## src/rtl/sign_magnitude_decoder_pkg.sv

```systemverilog
// Shared types and defaults for the sign-magnitude decoder: FSM state
// encoding, default word/chunk sizes and the chunk-index width helper.
package sign_mag_pkg;

  typedef enum logic [1:0] {
    IDLE = 2'd0,
    CONV = 2'd1,
    DONE = 2'd2
  } state_e;

  localparam int WIDTH_DEF = 32;
  localparam int CHUNK_DEF = 8;

  // A single-chunk word still needs a 1-bit index register.
  function automatic int idx_w(input int nchunk);
    return (nchunk > 1) ? $clog2(nchunk) : 1;
  endfunction

endpackage

```

## src/rtl/sign_magnitude_decoder_if.sv

```systemverilog
// Operand/result handshake bundle between the result bus and the decoder.
interface sign_magnitude_decoder_if #(
  parameter int WIDTH = 32
);
  logic             in_valid;
  logic             in_ready;
  logic [WIDTH-1:0] in_data;
  logic             out_valid;
  logic             out_ready;
  logic             out_sign;
  logic [WIDTH-1:0] out_mag;
  logic             out_zero;

  modport master (
    output in_valid, in_data, out_ready,
    input  in_ready, out_valid, out_sign, out_mag, out_zero
  );

  modport slave (
    input  in_valid, in_data, out_ready,
    output in_ready, out_valid, out_sign, out_mag, out_zero
  );
endinterface

```

## src/rtl/sign_magnitude_decoder_chunk_negate_slice.sv

```systemverilog
// One CHUNK-bit slice of two's-complement negation: sum = ~a + cin.
module chunk_negate_slice #(
  parameter int CHUNK = 8
) (
  input  logic [CHUNK-1:0] a,
  input  logic             cin,
  output logic [CHUNK-1:0] sum,
  output logic             cout
);
  assign {cout, sum} = {1'b0, ~a} + {{CHUNK{1'b0}}, cin};
endmodule

```

## src/rtl/sign_magnitude_decoder.sv

```systemverilog
// Two's-complement to sign-magnitude converter; negative operands are
// negated one CHUNK slice per cycle through a single registered-carry slice.
module sign_magnitude_decoder
  import sign_mag_pkg::*;
#(
  parameter int WIDTH = WIDTH_DEF,
  parameter int CHUNK = CHUNK_DEF
) (
  input  logic                      clk,
  input  logic                      rst,
  sign_magnitude_decoder_if.slave   bus
);
  localparam int NCHUNK = WIDTH / CHUNK;
  localparam int IW     = idx_w(NCHUNK);

  if ((WIDTH % CHUNK) != 0 || WIDTH < CHUNK) begin : g_bad_width
    $error("sign_magnitude_decoder: WIDTH must be a nonzero multiple of CHUNK");
  end

  state_e            state_q, state_d;
  logic [WIDTH-1:0]  op_q, op_d;
  logic [WIDTH-1:0]  mag_q, mag_d;
  logic              sign_q, sign_d;
  logic              zero_q, zero_d;
  logic              carry_q, carry_d;
  logic [IW-1:0]     idx_q, idx_d;

  logic              accept;
  logic              last_chunk;
  logic [NCHUNK-1:0] mag_we;
  logic [CHUNK-1:0]  op_slice;
  logic [CHUNK-1:0]  neg_sum;
  logic              neg_cout;

  assign accept     = bus.in_valid && bus.in_ready;
  assign last_chunk = (idx_q == IW'(NCHUNK - 1));
  assign op_slice   = op_q[int'(idx_q) * CHUNK +: CHUNK];

  chunk_negate_slice #(.CHUNK(CHUNK)) u_neg (
    .a   (op_slice),
    .cin (carry_q),
    .sum (neg_sum),
    .cout(neg_cout)
  );

  always_ff @(posedge clk) begin
    if (rst) begin
      state_q <= IDLE;
      op_q    <= '0;
      mag_q   <= '0;
      sign_q  <= 1'b0;
      zero_q  <= 1'b0;
      carry_q <= 1'b0;
      idx_q   <= '0;
    end else begin
      state_q <= state_d;
      op_q    <= op_d;
      mag_q   <= mag_d;
      sign_q  <= sign_d;
      zero_q  <= zero_d;
      carry_q <= carry_d;
      idx_q   <= idx_d;
    end
  end

  always_comb begin
    state_d = state_q;
    case (state_q)
      IDLE:    if (accept) state_d = bus.in_data[WIDTH-1] ? CONV : DONE;
      CONV:    if (last_chunk) state_d = DONE;
      DONE:    if (bus.out_ready) state_d = IDLE;
      default: state_d = IDLE;
    endcase
  end

  always_comb begin
    for (int k = 0; k < NCHUNK; k++) begin
      mag_we[k] = (state_q == CONV) && (idx_q == IW'(k));
    end
  end

  // Operand capture on accept, then one negated slice per CONV cycle.
  always_comb begin
    op_d    = op_q;
    mag_d   = mag_q;
    sign_d  = sign_q;
    zero_d  = zero_q;
    carry_d = carry_q;
    idx_d   = idx_q;
    if (state_q == IDLE && accept) begin
      op_d    = bus.in_data;
      sign_d  = bus.in_data[WIDTH-1];
      zero_d  = (bus.in_data == '0);
      carry_d = 1'b1;
      idx_d   = '0;
      if (!bus.in_data[WIDTH-1]) mag_d = bus.in_data;
    end else if (state_q == CONV) begin
      for (int k = 0; k < NCHUNK; k++) begin
        if (mag_we[k]) mag_d[k*CHUNK +: CHUNK] = neg_sum;
      end
      carry_d = neg_cout;
      idx_d   = last_chunk ? '0 : idx_q + IW'(1);
    end
  end

  always_comb begin
    bus.in_ready  = (state_q == IDLE) && !rst;
    bus.out_valid = (state_q == DONE);
    bus.out_sign  = sign_q;
    bus.out_mag   = mag_q;
    bus.out_zero  = zero_q;
  end

endmodule

```

## src/flat_wrapper.sv

```systemverilog
// flat-port wrapper written by rule: the top's interface ports become plain ports
module sign_magnitude_decoder_flat import sign_mag_pkg::*;
#(
  parameter int WIDTH = WIDTH_DEF,
  parameter int CHUNK = CHUNK_DEF
)
  (clk, rst, bus_in_valid, bus_in_data, bus_out_ready, bus_in_ready, bus_out_valid, bus_out_sign, bus_out_mag, bus_out_zero);
  sign_magnitude_decoder_if #(.WIDTH(WIDTH)) bus_i ();
  input  logic clk;
  input  logic rst;
  input wire logic [$bits(bus_i.in_valid)-1:0] bus_in_valid;
  input wire logic [$bits(bus_i.in_data)-1:0] bus_in_data;
  input wire logic [$bits(bus_i.out_ready)-1:0] bus_out_ready;
  output wire logic [$bits(bus_i.in_ready)-1:0] bus_in_ready;
  output wire logic [$bits(bus_i.out_valid)-1:0] bus_out_valid;
  output wire logic [$bits(bus_i.out_sign)-1:0] bus_out_sign;
  output wire logic [$bits(bus_i.out_mag)-1:0] bus_out_mag;
  output wire logic [$bits(bus_i.out_zero)-1:0] bus_out_zero;
  assign bus_i.in_valid = bus_in_valid;
  assign bus_i.in_data = bus_in_data;
  assign bus_i.out_ready = bus_out_ready;
  assign bus_in_ready = bus_i.in_ready;
  assign bus_out_valid = bus_i.out_valid;
  assign bus_out_sign = bus_i.out_sign;
  assign bus_out_mag = bus_i.out_mag;
  assign bus_out_zero = bus_i.out_zero;
  sign_magnitude_decoder #(.WIDTH(WIDTH), .CHUNK(CHUNK)) u_core (.clk(clk), .rst(rst), .bus(bus_i));
endmodule
```

## config.mk

```make
export PLATFORM = ihp-sg13g2
export DESIGN_NAME = sign_magnitude_decoder_flat
export DESIGN_NICKNAME = d
export VERILOG_FILES = /design/src/rtl/sign_magnitude_decoder_pkg.sv /design/src/rtl/sign_magnitude_decoder_if.sv /design/src/rtl/sign_magnitude_decoder_chunk_negate_slice.sv /design/src/rtl/sign_magnitude_decoder.sv /design/src/flat_wrapper.sv
export SDC_FILE = /design/constraint.sdc
export NUM_CORES = 1
export LEC_CHECK = 0
export BUFFER_PORTS_ARGS = -buffer_cell sg13g2_buf_2
export CAP_MARGIN = 40
export CORE_ASPECT_RATIO = 2
export CORE_UTILIZATION = 54
export DETAILED_ROUTE_END_ITERATION = 7
export GPL_TIMING_DRIVEN = 1
export PLACE_DENSITY = 0.8
export SLEW_MARGIN = 20
export SYNTH_ARGS = -nofsm -noshare
export SYNTH_HDL_FRONTEND = slang
export SYNTH_SLANG_ARGS = --single-unit
```

## constraint.sdc

```tcl
create_clock -name clk -period 1.9 [get_ports clk]
set_clock_uncertainty 0.15 [all_clocks]
set_input_delay 0.19 -clock clk [delete_from_list [all_inputs] [get_ports clk]]
set_output_delay 0.19 -clock clk [all_outputs]
set_load 0.02 [all_outputs]
```

## ihp-sg13g2_excerpts/config.mk

```make
# Excerpt of ihp-sg13g2/config.mk
# A value set with ?= is a default, which the design's own settings replace.
export DONT_USE_CELLS += \
sg13g2_lgcp_1 \
sg13g2_sighold \
sg13g2_slgcp_1 \
sg13g2_dfrbp_2
export CORE_MARGIN ?= 17.5
export PLACE_DENSITY ?= 0.65
export MIN_ROUTING_LAYER    ?= Metal2
export MAX_ROUTING_LAYER    ?= Metal5
```

## ihp-sg13g2_excerpts/tech.lef

```lef
# Excerpt of ihp-sg13g2/lef/sg13g2_tech.lef
LAYER Metal2
  TYPE ROUTING ;
  DIRECTION VERTICAL ;
  PITCH 0.48 ;
  WIDTH 0.20 ;
END Metal2
LAYER Metal3
  TYPE ROUTING ;
  DIRECTION HORIZONTAL ;
  PITCH 0.42 ;
  WIDTH 0.20 ;
END Metal3
LAYER Metal4
  TYPE ROUTING ;
  DIRECTION VERTICAL ;
  PITCH 0.48 ;
  WIDTH 0.20 ;
END Metal4
LAYER Metal5
  TYPE ROUTING ;
  DIRECTION HORIZONTAL ;
  PITCH 0.42 ;
  WIDTH 0.20 ;
END Metal5
# Excerpt of ihp-sg13g2/lef/sg13g2_stdcell.lef
SITE CoreSite
  CLASS CORE ;
  SIZE 0.48 BY 3.78 ;
END CoreSite
```

## ihp-sg13g2_excerpts/setRC.tcl

```tcl
# Excerpt of ihp-sg13g2/setRC.tcl
# kohm/um and pF/um, for estimates until the routed wires are extracted.
set_layer_rc -layer Metal2 -resistance 2.53519E-03 -capacitance 1.69121E-04
set_layer_rc -layer Metal3 -resistance 1.54329E-03 -capacitance 1.82832E-04
set_layer_rc -layer Metal4 -resistance 6.31424E-04 -capacitance 1.66454E-04
set_layer_rc -layer Metal5 -resistance 6.84051E-04 -capacitance 8.57431E-05
set_wire_rc -signal -resistance 2.07259E-03 -capacitance 1.73072E-04
set_wire_rc -clock -resistance 2.48603E-03 -capacitance 1.44812E-04
```

## ihp-sg13g2_excerpts/cells.lib

```liberty
/* Excerpt of the cell library that the flow read, with its values unchanged. Cells: for some kinds
   of gate, the type with the most instances after synthesis of the first run. It also covers part
   of the worst setup path after layout of the first run. Some of that path's arcs have their delay
   table, with only the index points near the path's slews and loads. Where several tables fit an
   arc's edges, the slowest sets its delay; tables that set no delay on this path are left out.
   Further tables are examples, with their first few index points only. Everything else is left out.
   */
/* ihp-sg13g2/lib/sg13g2_stdcell_typ_1p20V_25C.lib */
library (sg13g2_stdcell_typ_1p20V_25C) {
  delay_model : table_lookup;
  capacitive_load_unit (1,pf);
  leakage_power_unit : "1pW";
  time_unit : "1ns";
  voltage_unit : "1V";
  nom_temperature : 25;
  nom_voltage : 1.2;
  operating_conditions (sg13g2_stdcell_typ_1p20V_25C) {
    process : 1;
    temperature : 25;
    voltage : 1.2;
  }
  power_lut_template (POWER_7x7ds1) {
    variable_1 : input_transition_time;
    variable_2 : total_output_net_capacitance;
  }
  lu_table_template (TIMING_DELAY_7x7ds1) {
    variable_1 : input_net_transition;
    variable_2 : total_output_net_capacitance;
  }
  power_lut_template (passive_POWER_7x1ds1) {
    variable_1 : input_transition_time;
  }
  cell (sg13g2_a21oi_1) {
    area : 9.072;
    cell_leakage_power : 114.477;
    pin (Y) {
      direction : "output";
      function : "!((A1*A2)+B1)";
      max_capacitance : 0.3;
      internal_power () {
        related_pin : "B1";
        rise_power (POWER_7x7ds1) {
          index_1 ("0.0186, 0.0966, 0.174");
          index_2 ("0.001, 0.0234, 0.039");
          values ( \
            "0.00220478, 0.00264468, 0.0026041", \
            "0.00214634, 0.00240001, 0.00244723", \
            "0.00229774, 0.00232475, 0.00238325" \
          );
        }
      }
    }
    pin (A1) {
      direction : "input";
      capacitance : 0.00301392;
    }
    pin (A2) {
      direction : "input";
      capacitance : 0.00304949;
    }
    pin (B1) {
      direction : "input";
      capacitance : 0.00287829;
    }
  }
  cell (sg13g2_and2_1) {
    area : 9.072;
    pin (X) {
      direction : "output";
      function : "(A*B)";
      max_capacitance : 0.3;
      timing () {
        related_pin : "B";
        timing_sense : positive_unate;
        timing_type : combinational;
        cell_rise (TIMING_DELAY_7x7ds1) {
          index_1 ("0.0186, 0.0966");
          index_2 ("0.001, 0.0234");
          values ( \
            "0.0708644, 0.139707", \
            "0.101782, 0.171414" \
          );
        }
      }
    }
    pin (A) {
      direction : "input";
      capacitance : 0.00254256;
    }
    pin (B) {
      direction : "input";
      capacitance : 0.00253612;
    }
  }
  cell (sg13g2_dfrbpq_1) {
    area : 48.9888;
    cell_leakage_power : 510.516;
    pin (Q) {
      direction : "output";
      function : "IQ";
      max_capacitance : 0.3;
      timing () {
        related_pin : "CLK";
        timing_sense : non_unate;
        timing_type : rising_edge;
        cell_rise (TIMING_DELAY_7x7ds1) {
          index_1 ("0.0186, 0.0966");
          index_2 ("0.0234, 0.039, 0.0648");
          values ( \
            "0.221556, 0.264872, 0.336742", \
            "0.259702, 0.303134, 0.374646" \
          );
        }
      }
    }
    pin (CLK) {
      direction : "input";
      capacitance : 0.00276968;
      internal_power () {
        rise_power (passive_POWER_7x1ds1) {
          index_1 ("0.0186, 0.0966, 0.174");
          values ( \
            "0.0110468, 0.0106605, 0.0106869" \
          );
        }
      }
    }
    pin (D) {
      direction : "input";
      capacitance : 0.00141962;
    }
    pin (RESET_B) {
      direction : "input";
      capacitance : 0.00508666;
    }
    ff (IQ,IQN) {
      clear : "RESET_B'";
      clocked_on : "CLK";
      next_state : "D";
    }
  }
  cell (sg13g2_inv_1) {
    area : 5.4432;
    cell_leakage_power : 63.0032;
    pin (Y) {
      direction : "output";
      function : "!(A)";
      max_capacitance : 0.3;
    }
    pin (A) {
      direction : "input";
      capacitance : 0.00286745;
    }
  }
  cell (sg13g2_mux2_2) {
    area : 19.9584;
    pin (X) {
      direction : "output";
      function : "(!S*A0)+(S*A1)";
      max_capacitance : 0.6;
      timing () {
        related_pin : "S";
        timing_sense : negative_unate;
        timing_type : combinational;
        when : "(A0 * !A1)";
        cell_fall (TIMING_DELAY_7x7ds1) {
          index_1 ("0.0966, 0.174, 0.3294");
          index_2 ("0.001, 0.0468");
          values ( \
            "0.193317, 0.272163", \
            "0.214624, 0.293276", \
            "0.245266, 0.323874" \
          );
        }
      }
    }
    pin (A0) {
      direction : "input";
      capacitance : 0.00277208;
    }
    pin (A1) {
      direction : "input";
      capacitance : 0.00287527;
    }
    pin (S) {
      direction : "input";
      capacitance : 0.00504218;
    }
  }
  cell (sg13g2_mux4_1) {
    area : 38.1024;
    pin (X) {
      direction : "output";
      function : "(A0*(!S0*!S1))+(A1*(S0*!S1))+(A2*(!S0*S1))+(A3*(S0*S1))";
      max_capacitance : 0.3;
      timing () {
        related_pin : "S0";
        timing_sense : negative_unate;
        timing_type : combinational;
        when : "(A2 * !A3 * S1)";
        cell_fall (TIMING_DELAY_7x7ds1) {
          index_1 ("0.0966, 0.174, 0.3294");
          index_2 ("0.001, 0.0234");
          values ( \
            "0.234428, 0.315231", \
            "0.259685, 0.3404", \
            "0.296848, 0.377372" \
          );
        }
      }
    }
    pin (A0) {
      direction : "input";
      capacitance : 0.0027824;
    }
    pin (A1) {
      direction : "input";
      capacitance : 0.00275974;
    }
    pin (A2) {
      direction : "input";
      capacitance : 0.00278105;
    }
    pin (A3) {
      direction : "input";
      capacitance : 0.00284281;
    }
    pin (S0) {
      direction : "input";
      capacitance : 0.00824878;
    }
    pin (S1) {
      direction : "input";
      capacitance : 0.00501805;
    }
  }
  cell (sg13g2_nand2_1) {
    area : 7.2576;
    cell_leakage_power : 81.2456;
    pin (Y) {
      direction : "output";
      function : "!(A*B)";
      max_capacitance : 0.3;
    }
    pin (A) {
      direction : "input";
      capacitance : 0.00288593;
    }
    pin (B) {
      direction : "input";
      capacitance : 0.00297812;
    }
  }
  cell (sg13g2_nor4_2) {
    area : 21.7728;
    pin (Y) {
      direction : "output";
      function : "!(A+B+C+D)";
      max_capacitance : 0.6;
      timing () {
        related_pin : "B";
        timing_sense : negative_unate;
        timing_type : combinational;
        cell_rise (TIMING_DELAY_7x7ds1) {
          index_1 ("0.0186, 0.0966, 0.174");
          index_2 ("0.001, 0.0468");
          values ( \
            "0.106402, 0.381209", \
            "0.131772, 0.407908", \
            "0.148284, 0.429142" \
          );
        }
      }
    }
    pin (A) {
      direction : "input";
      capacitance : 0.00575888;
    }
    pin (B) {
      direction : "input";
      capacitance : 0.00571716;
    }
    pin (C) {
      direction : "input";
      capacitance : 0.00567206;
    }
    pin (D) {
      direction : "input";
      capacitance : 0.00553397;
    }
  }
  cell (sg13g2_o21ai_1) {
    area : 9.072;
    cell_leakage_power : 126.64;
    pin (Y) {
      direction : "output";
      function : "!((A1+A2)*B1)";
      max_capacitance : 0.3;
      timing () {
        related_pin : "A2";
        timing_sense : negative_unate;
        timing_type : combinational;
        cell_rise (TIMING_DELAY_7x7ds1) {
          index_1 ("0.0186, 0.0966");
          index_2 ("0.001, 0.0234");
          values ( \
            "0.0584838, 0.216364", \
            "0.0878974, 0.251992" \
          );
        }
      }
    }
    pin (A1) {
      direction : "input";
      capacitance : 0.00337155;
    }
    pin (A2) {
      direction : "input";
      capacitance : 0.0033406;
    }
    pin (B1) {
      direction : "input";
      capacitance : 0.00320963;
    }
  }
  cell (sg13g2_or4_1) {
    area : 14.5152;
    pin (X) {
      direction : "output";
      function : "(A+B+C+D)";
      max_capacitance : 0.3;
      timing () {
        related_pin : "B";
        timing_sense : positive_unate;
        timing_type : combinational;
        cell_fall (TIMING_DELAY_7x7ds1) {
          index_1 ("0.0186, 0.0966");
          index_2 ("0.0234, 0.039, 0.0648");
          values ( \
            "0.268258, 0.309495, 0.371542", \
            "0.294941, 0.336359, 0.39829" \
          );
        }
      }
    }
    pin (A) {
      direction : "input";
      capacitance : 0.00258785;
    }
    pin (B) {
      direction : "input";
      capacitance : 0.00249715;
    }
    pin (C) {
      direction : "input";
      capacitance : 0.00246439;
    }
    pin (D) {
      direction : "input";
      capacitance : 0.00238229;
    }
  }
}
```

Cells and area after synthesis of the first run, for the excerpt's cell types
cells by type
  cell type         count  area (µm²)
  dfrbpq_1          70     3429.2
  a21oi_1           48     435.5
  o21ai_1           37     335.7
  inv_1             34     185.1
  nand2_1           18     130.6
  mux4_1            8      304.8
  and2_1            6      54.4
  nor4_2            1      21.8
  mux2_2            1      20.0
  or4_1             1      14.5
  other types (20)  124    1236.2
  total             348    6167.8

Cell delays on the worst setup path of the routed design of the first run
With extracted wires. A load is pins plus wire; the timer also models wire resistance, so a delay can differ from the table's value at that load.

launch
  path type = register to register
  clock arrival at the launching flip-flop = 0.2868 ns

arcs
  cell type  arc       edges         input wire delay (ns)  input slew (ns)  load (pF)  cell delay (ns)  output arrival (ns)
  dfrbpq_1   CLK -> Q  rise -> rise  0.0000                 0.0274           0.0388     0.2685           0.5553
  mux4_1     S0 -> X   rise -> fall  0.0005                 0.1625           0.0116     0.2939           0.8497
  or4_1      B -> X    fall -> fall  0.0001                 0.0646           0.0312     0.3045           1.1543
  nor4_2     B -> Y    fall -> rise  0.0001                 0.1264           0.0184     0.2436           1.3980
  mux2_2     S -> X    rise -> fall  0.0004                 0.2092           0.0155     0.2463           1.6448
  o21ai_1    A2 -> Y   fall -> rise  0.0002                 0.0537           0.0032     0.0878           1.7327
  and2_1     B -> X    rise -> rise  0.0000                 0.0795           0.0017     0.0971           1.8298

end of the path
  arrival = 1.8298 ns
  required time = 1.9309 ns
  path slack = 0.1011 ns

==> reports/qor.csv, run 1 <==
metric,value,unit
max-capacitance violation count,0,
syn_area_per_cell,17.7,sq um
cell count after synthesis,348,
Peak supply drop,7.02,mV
largest net degree at the start of global routing,17,
"Hold Vio Cnt, Final",0,
measured slew at the worst slew-check pin,335,ps
critical path required time,1930,ps
starting density of the core,55.9,%
power per cell area,514,nW/um^2
die area,20600,sq um
violated checks,fanout limit,
share of cells above drive strength 1,16.8,%
placed inst area,7320,sq um
Vias/cell,6.15,
PortBufs,71,
sequential area share after synthesis,55.6,%
yosys warns,1,
number of synthesized register bits,70,
GRT Overall Usage,11.2,%
Layout area overhead,40.5,%
H-tree levels,4,
TritonCTS clock tree,done,
via total after detailed routing,3415,
core area,11000,sq um
vias in the first global route,3362,
fin nets,583,
global-route wire length before repair,23.9,mm
Tmin final,1800,ps
worst min path class,in2reg,
Synth cell types,30,
WHS,15.1,ps
Static Leak,219,nW
"Reg clk slew, reported paths",30,ps
Crit Path Class,reg2reg,
final instance area,8670,sq um
Die X,111,microns
chip height,186,microns
# diodes,0,
Post-CTS Setup Inserts,0,
run status,finished with violations,
initial antenna violation count,0,
remaining global-route overflow,0,
Antenna Nets Post-Route,0,
CP Max Fanout,7,
crit path capture type,flop,
clk buf depth,2,
period utilisation layout,94.7,%
Max Clock Freq,556,MHz
Routed WL,15.8,mm
first-iteration detailed-routing DRC count,316,
max-fanout violation count,1,
dpl hpwl,11.8,mm
row cnt,39,
Taps Inserted,0,
Slew Limit Fails,0,
Critical Path AT,1830,ps
slew margin rel.,86.6,%
worst skew pair latency,300,ps
crit start category,flop,
Final setup viols,0,
clk root buf,buf_8,
unrepaired setup endpoints after global routing,false,
Ports,72,
TritonCTS buffer count,17,
RePlAce Congestion,0.541,
Routed WL per cell,28.5,microns
Post-Syn Area,6170,sq um
DRC Markers,0,
drt pass-1 iters,5,
Setup Total Neg Slack,0,ps
clock sink total,70,
==> timing repair <==
item | in CTS | in global routing
setup endpoints to repair | 0 | 1
hold endpoints to repair | 45 | 0
resized for setup | 0 | 1
hold buffers | 33 | 0
==> cells in the final DEF (no fill, tap or decap), drive strengths merged, types with 2 or more instances in the layout <==
cell / instances
o21ai: 37
a22oi: 31
a21o: 3
nor2b: 4
and3: 3
a21oi: 48
or2: 3
nor3: 12
nand4: 2
and2: 6
dlygate4sd3: 33
nor2: 13
nand2b: 3
nor4: 12
tiehi: 70
inv: 44
buf: 119
nand3: 7
nand2: 18
mux4: 8
dfrbpq: 70
xnor2: 4
==> Yosys cell counts, drive strengths merged <==
library cell	instances	share of area (%)
dfrbpq	70	56
a21oi	48	7.1
o21ai	37	5.4
inv	34	3.0
a22oi	31	5.5
buf	24	3.6
nand2	18	2.1
nor2	13	1.5
nor3	12	1.8
nor4	12	2.3
mux4	8	4.9
nand3	7	1.0
and2	6	0.88
nor2b	4	0.59
xnor2	4	0.94
a21o	3	0.62
and3	3	0.62
nand2b	3	0.44
or2	3	0.44
nand4	2	0.35
mux2	1	0.32
nand3b	1	0.21
or3	1	0.21
or4	1	0.24
tiehi	1	0.12
xor2	1	0.24
==> final timing paths <==
path,from,slack (ps),cells past startpoint,endpoint
hold reg to reg,u_core.op_q[30],150,2,u_core.op_q[30]
setup reg to reg,u_core.idx_q[0],100,6,u_core.bus.out_mag[31]
setup / recovery,u_core.idx_q[0],100,6,u_core.bus.out_mag[31]
hold / removal,bus_in_data[7],20,3,u_core.op_q[7]
==> worst max-delay path, cell delays in order (launching register included) <==
cell and delay (ps):
dfrbpq_1 270, mux4_1 290, or4_1 300, nor4_2 240
mux2_2 250, o21ai_1 90, and2_1 100
==> sequential cells by signal (all words and copies together), names as in the netlist <==
name,cells
u_core.state_q,2
u_core.bus.out_zero,1
u_core.idx_q,2
u_core.op_q,32
u_core.bus.out_mag,32
u_core.carry_q,1
==> logic make-up after synthesis <==
logic type,after synthesis,share of synthesized area [%]
compound gates,119,18.6
other cells,1,0.118
xor+xnor,5,1.18
flops,70,55.6
simple gates,86,12.7
mux,9,5.27
buf+inv,58,6.56
==> power by group <==
| part | internal (W) | switching, W |
|---|---|---|
| Sequential | 0.00214 | 0.0000473 |
| Combinational | 0.000201 | 0.000278 |
| Clock | 0.00127 | 0.000520 |
==> per-stage QoR <==
step	instances	total power, W	setup WS, ps	util (%)
floorplan	417	0.00246	287	-
global placement	495	0.00261	145	66.3
detailed placement	495	0.00262	105	66.3
CTS	555	0.00446	104	78.5
global route	555	0.00459	41.3	78.5
finish	555	0.00446	101	78.5
==> routing by layer <==
metal	part of all wire, %	vias to the layer above	routed length (microns)	track usage [%]
Metal5	0.057	-	9	0
Metal4	11	4	1800	2.37
Metal3	35	184	5560	13.4
Metal2	53	1584	8430	31.9
Metal1	-	1643	-	-
==> area by class of cell <==
type,count,area [sq um]
flip-flops and latches,70,3430
fillers,433,2370
multi-input cells,219,2330
repair buffers,135,1410
clock buffers,17,749
tie cells,70,508
inverters,34,185
clock inverters,10,54.4
Power figures use the tool's default switching activity.
==> run 2: changes to the inputs <==
--- a/config.mk
+++ b/config.mk
@@ -11,8 +11,10 @@
 export CORE_UTILIZATION = 54
 export DETAILED_ROUTE_END_ITERATION = 7
 export GPL_TIMING_DRIVEN = 1
-export PLACE_DENSITY = 0.8
+export PLACE_DENSITY = 0.79
 export SLEW_MARGIN = 20
 export SYNTH_ARGS = -nofsm -noshare
 export SYNTH_HDL_FRONTEND = slang
+export SYNTH_HIERARCHICAL = 1
 export SYNTH_SLANG_ARGS = --single-unit
+export TNS_END_PERCENT = 1
==> run 2 against run 1 <==
The run still ends with fanout limit unresolved. Clock power barely moved. Synthesized area rose by 5.6%. Synthesized cell count rose by 2.9%. Sequential share of layout area fell by 1.2 points. Critical path type unchanged. Global-route usage fell by 0.33 points. Critical endpoint is now u_core/bus.out_mag[23]. Utilization fell by 2.0 points. Sequential power barely moved. Maximum frequency fell by 0.76%.
==> reports/qor.csv, run 2 <==
metric,value,unit
run status,finished with violations,
violated checks,fanout limit,
global-route wire length before repair,24.7,mm
Highest Signal Layer,Metal5,
Simple-Gate Fraction of Synth Area,10.8,%
ys flop type,dfrbpq_1,
Tmin final,1810,ps
Post-Syn Area,6520,sq um
Setup crit end,u_core/bus.out_mag[23],
Worst path depth,9,
Metal4 wire length,1.65,mm
Yosys top cell by area,dfrbpq_1,
"Reg clk slew, reported paths",30,ps
max-fanout violation count,1,
Synth cell types,31,
family with the most delay on the worst path,compound AO/OA/AOI/OAI gates,
share of cells above drive strength 1,17.7,%
Routed WL,16.3,mm
crit path capture type,flop,
TritonCTS buffer count,17,
Slew Limit Fails,0,
Placed Cells,506,
Vias/cell,6.30,
Setup WS post-layout,87.3,ps
CP Cell Sequence,buf_2 -> mux4_1 -> nor3_2 -> nand4_1 -> xor2_1 -> inv_1 -> a21oi_2 -> a21oi_1 -> a221oi_1,
Crit Path Class,reg2reg,
largest net degree at the start of global routing,17,
worst skew pair latency,300,ps
syn_area_per_cell,18.2,sq um
Layout fillers,490,
"top cells by count, synth","dfrbpq_1, a21oi_1, inv_1, nor2_1, a22oi_1",
Ports,72,
crit start category,flop,
clock sink total,70,
PortBufs,71,
critical path required time,1890,ps
first-iteration detailed-routing DRC count,323,
"Hold Vio Cnt, Final",0,
fin nets,599,
Antenna Nets Post-Route,0,
row cnt,40,
Sequential Area,3430,sq um
starting density of the core,55.8,%
routed wl Metal3,5.93,mm
RR Startpoint,u_core/idx_q[0],
period utilisation layout,95.4,%
DRC Markers,0,
Worst path slowest cell,mux4_1,
Static Leak,240,nW
"most common cell after layout, fill and taps aside",buf_2,
clk buf depth,2,
remaining global-route overflow,0,
Max Clock Freq,552,MHz
Setup WS pre-CTS,-25.5,ps
die area,21500,sq um
max-capacitance violation count,0,
multi-input logic area,2440,sq um
Synth area leaders,"dfrbpq_1, a221oi_1, a21oi_1, a22oi_1, mux4_1",
xor/xnor share of the synthesized area,1.78,%
chip height,190,microns
r2r setup slk,90,ps
crit-path max cell delay,310,ps
dpl hpwl,12.5,mm
most frequent cell after synthesis,dfrbpq_1,
initial antenna violation count,0,
Peak supply drop,16.0,mV
Crit path buffers/inverters,2,
cell count after synthesis,358,
RePlAce Congestion,0.496,
GRT Overall Usage,10.9,%
Taps Inserted,0,
Compound-Gate Fraction of Synth Area,19.6,%
measured slew at the worst slew-check pin,467,ps
Worst Reg2Reg Path Length in Cells,9,
slew margin rel.,81.4,%
CP Max Fanout,4,
number of synthesized register bits,70,
most frequent cells in the layout,"buf_2, dfrbpq_1, tiehi",
r2r endpoint,u_core/bus.out_mag[23],
power per cell area,499,nW/um^2
post-synthesis mux area share,4.96,%
Final setup viols,0,
Critical Path AT,1800,ps
post-layout util,76.5,%
# diodes,0,
H-tree levels,4,
via total after detailed routing,3595,
top-area cell type share of the netlist area,52.6,%
main combinational cell family by area after synthesis,compound AO/OA/AOI/OAI gates,
core area,11700,sq um
Layout area overhead,37.1,%
Metal2 wire length,8.72,mm
Die X,113,microns
Routed WL per cell,28.6,microns
vias in the first global route,3470,
Setup crit start,u_core/idx_q[0],
yosys warns,5,
drt pass-1 iters,5,
Setup Total Neg Slack,0,ps
sequential area share after synthesis,52.6,%
worst min path class,in2reg,
Final Non-Filler Cells,571,
TritonCTS clock tree,done,
clk root buf,buf_8,
[run 2: cell types whose count changed in the layout (fill, tap and decap cells not counted), sizes merged, moves of 4 or more]
cell    change
and2        -4
o21ai      -32
inv        +10
a221oi     +31
buf         +9
nor3        -7
nor4        -4
nor2       +30
nand2      -12
[run 2: per-stage QoR]
| step | instance area [sq um] | hold WS [ps] | power [W] |
|---|---|---|---|
| floorplan | 7020 | 127 | 0.00246 |
| global placement | 7510 | 140 | 0.00261 |
| detailed placement | 7510 | 143 | 0.00262 |
| CTS | 8900 | 51.8 | 0.00446 |
| global route | 8940 | 87.2 | 0.00460 |
| finish | 8940 | 70.8 | 0.00446 |
[run 2: repair_timing]
action,4_1_cts,5_1_grt
gates resized for setup,1,4
hold buffers,35,0
setup buffers,1,2
endpoints found under the hold margin,34,0
endpoints found under the setup margin,3,16
[run 2: routing by layer]
metal,track usage (%),vias up
Metal4,0.825,2
Metal2,30.6,1658
Metal5,0,-
Metal1,-,1712
Metal3,13.9,223
[run 2: logic make-up (layout without fill, tap and decap cells)]
family	Yosys count	after routing
compound gates	115	115
xor+xnor	8	8
buf+inv	73	217
flops	70	70
mux	9	9
other cells	1	70
simple gates	82	82
[run 2: layout make-up]
cell class / instances / share of cell area (%)
flip-flops and latches: 70 / 38.4
tie cells: 70 / 5.69
clock buffers: 17 / 8.39
clock inverters: 10 / 0.609
repair buffers: 146 / 16.9
inverters: 44 / 2.70
multi-input cells: 214 / 27.3
[run 2: worst min path at each step]
stage                                from                      to  slack, ps  depth (start not counted)
after floorplan           u_core/op_q[10]         u_core/op_q[10]        130                          2
after global placement     u_core/op_q[7]          u_core/op_q[7]        140                          2
after detailed placement  u_core/op_q[11]         u_core/op_q[11]        140                          2
after CTS                             rst  u_core/bus.out_mag[28]         50                          3
after global routing                  rst  u_core/bus.out_mag[25]         90                          3
final                                 rst         u_core/op_q[23]         70                          4
[run 2: power breakdown]
part	switching (W)	internal, W	total (W)
registers	0.0000401	0.00212	0.00216
logic	0.000303	0.000205	0.000509
clock network	0.000514	0.00127	0.00179
total	0.000857	0.00360	0.00446
[run 2: worst reg2reg max path, stage delays in order (launching register included)]
cell and delay [ps]:
dfrbpq_1 190, buf_2 150, mux4_1 310, nor3_2 140, nand4_1 170, xor2_1 120, inv_1 60, a21oi_2 100
a21oi_1 60, a221oi_1 190
==> run 3: changes to the inputs <==
--- a/config.mk
+++ b/config.mk
@@ -5,13 +5,14 @@
 export SDC_FILE = /design/constraint.sdc
 export NUM_CORES = 1
 export LEC_CHECK = 0
+export ABC_AREA = 1
 export BUFFER_PORTS_ARGS = -buffer_cell sg13g2_buf_2
 export CAP_MARGIN = 40
 export CORE_ASPECT_RATIO = 2
 export CORE_UTILIZATION = 54
 export DETAILED_ROUTE_END_ITERATION = 7
 export GPL_TIMING_DRIVEN = 1
-export PLACE_DENSITY = 0.79
+export PLACE_DENSITY = 0.78
 export SLEW_MARGIN = 20
 export SYNTH_ARGS = -nofsm -noshare
 export SYNTH_HDL_FRONTEND = slang
==> run 3 against run 2 <==
Via count is 12% higher. Sequential power hardly changed. Cell area is 7.5% higher. Global-route usage is 0.17 points lower. Largest power group unchanged. Setup slack worse by 34 ps. The run still ends with fanout limit unresolved. Synthesized cell count is 41% higher. Flip-flop and latch count stayed put.
==> reports/qor.csv, run 3 <==
metric,value,unit
Vias/cell,5.52,
Critical Path AT,1870,ps
row cnt,42,
Static Leak,263,nW
RePlAce Congestion,0.531,
Routed WL per cell,23.7,microns
"top cells by count, synth","nand2_1, nor2_1, inv_1, dfrbpq_1, nand3_1",
ys flop type,dfrbpq_1,
syn_area_per_cell,13.9,sq um
"Hold Vio Cnt, Final",0,
Ports,72,
run status,finished with violations,
CP Cell Sequence,nand2_1 -> inv_2 -> a22oi_1 -> nand2_1 -> nor3_2 -> nand3_1 -> buf_1 -> nor2_2 -> nand3_1 -> nand2_1 -> nand2_2 -> nand2_2 -> nand2_1 -> nor2_1 -> nor2_1,
GRT Overall Usage,10.7,%
post-layout util,75.5,%
Setup crit start,u_core/idx_q[1],
TritonCTS clock tree,done,
Max Clock Freq,541,MHz
initial antenna violation count,0,
"Reg clk slew, reported paths",30,ps
remaining global-route overflow,0,
slew margin rel.,89.6,%
cell count after synthesis,505,
Post-Syn Area,7040,sq um
core area,12700,sq um
Final setup viols,0,
crit-path max cell delay,200,ps
dpl hpwl,13.3,mm
CP Max Fanout,6,
# diodes,0,
number of synthesized register bits,70,
Layout area overhead,36.6,%
die area,22700,sq um
crit start category,flop,
Setup Total Neg Slack,0,ps
top-area cell type share of the netlist area,48.7,%
Die X,116,microns
Routed WL,17.3,mm
first-iteration detailed-routing DRC count,321,
max-fanout violation count,1,
Synth area leaders,"dfrbpq_1, nand2_1, nor2_1, nand3_1, inv_1",
sequential area share after synthesis,48.7,%
share of cells above drive strength 1,17.5,%
global-route wire length before repair,26.4,mm
Yosys top cell by area,dfrbpq_1,
Tmin final,1850,ps
largest net degree at the start of global routing,17,
fin nets,760,
violated checks,fanout limit,
starting density of the core,55.3,%
yosys warns,5,
PortBufs,71,
vias in the first global route,3894,
Taps Inserted,0,
WHS,20.1,ps
TritonCTS buffer count,17,
unrepaired setup endpoints after global routing,true,
Worst path slowest cell,dfrbpq_2,
period utilisation layout,97.2,%
measured slew at the worst slew-check pin,262,ps
power per cell area,464,nW/um^2
clock sink total,70,
Slew Limit Fails,0,
chip height,196,microns
crit path capture type,flop,
clk buf depth,2,
RR Startpoint,u_core/idx_q[1],
Peak supply drop,4.95,mV
max-capacitance violation count,0,
critical path required time,1920,ps
source of the worst hold timing path,bus_in_valid,
Crit Path Class,reg2reg,
worst min path class,in2reg,
DRC Markers,0,
Most common cell on crit path,nand2_1,
most frequent cells in the layout,"nand2_1, nor2_1, inv_1",
Synth cell types,27,
most frequent cell after synthesis,nand2_1,
via total after detailed routing,4044,
worst skew pair latency,290,ps
drt pass-1 iters,4,
Antenna Nets Post-Route,0,
clk root buf,buf_8,
H-tree levels,4,
run 3: metrics by stage:
| stage | cells | worst slack, ps | total power (W) | area [sq um] |
|---|---|---|---|---|
| after detailed placement | 661 | 4.32 | 0.00262 | 8150 |
| after global placement | 661 | 146 | 0.00261 | 8150 |
| after CTS | 723 | 42.9 | 0.00445 | 9510 |
| final | 732 | 53.2 | 0.00446 | 9610 |
| after global routing | 732 | -37.0 | 0.00460 | 9610 |
| after floorplan | 574 | 241 | 0.00247 | 7540 |
run 3: repair_timing:
action	in CTS	in global routing
pin swaps	1	6
endpoints found under the setup margin	2	20
setup buffers	1	9
resized for setup	0	8
endpoints found under the hold margin	34	0
hold buffers	34	0
run 3: final cells by class:
type	count	area, sq um
Clock buffer	17	749
Clock inverter	10	54.4
Fill cell	590	3120
Inverter	77	437
Multi-Input combinational cell	339	2880
Sequential cell	70	3430
Tie cell	70	508
Timing Repair Buffer	149	1540
run 3: power by group:
part	switching [W]	total, W	internal, W
registers	0.0000404	0.00216	0.00212
logic	0.000313	0.000511	0.000198
clock network	0.000508	0.00178	0.00127
run 3: logic make-up after synthesis:
kind of cell	after synthesis	synth area share (%)
AO/OA/AOI/OAI	53	7.19
buffers and inverters	95	10.2
flip-flops	70	48.7
AND/OR/NAND/NOR	282	32.9
XOR/XNOR	4	0.825
other	1	0.103
run 3: path summary, 6_finish.rpt:
check,to,slack (ps),cells past startpoint
worst max-delay path,u_core/bus.out_mag[23],50,15
worst max register to register,u_core/bus.out_mag[23],50,15
worst min register to register,u_core/op_q[2],160,2
worst min-delay path,u_core/op_q[10],20,3
run 3: worst max-delay path, delay by kind of cell (launching register included):
| kind | cells | cell delay (ps) |
|---|---|---|
| AND/OR/NAND/NOR | 12 | 1090 |
| flip-flops | 1 | 200 |
| buffers and inverters | 2 | 200 |
| AO/OA/AOI/OAI | 1 | 110 |
run 3: metal layers:
| layer | GRT usage (%) | wire [microns] | vias to the layer above |
|---|---|---|---|
| Metal5 | 0 | 41 | - |
| Metal2 | 30.7 | 9310 | 1775 |
| Metal4 | 2.13 | 2080 | 6 |
| Metal1 | - | - | 2031 |
| Metal3 | 12.7 | 5890 | 232 |
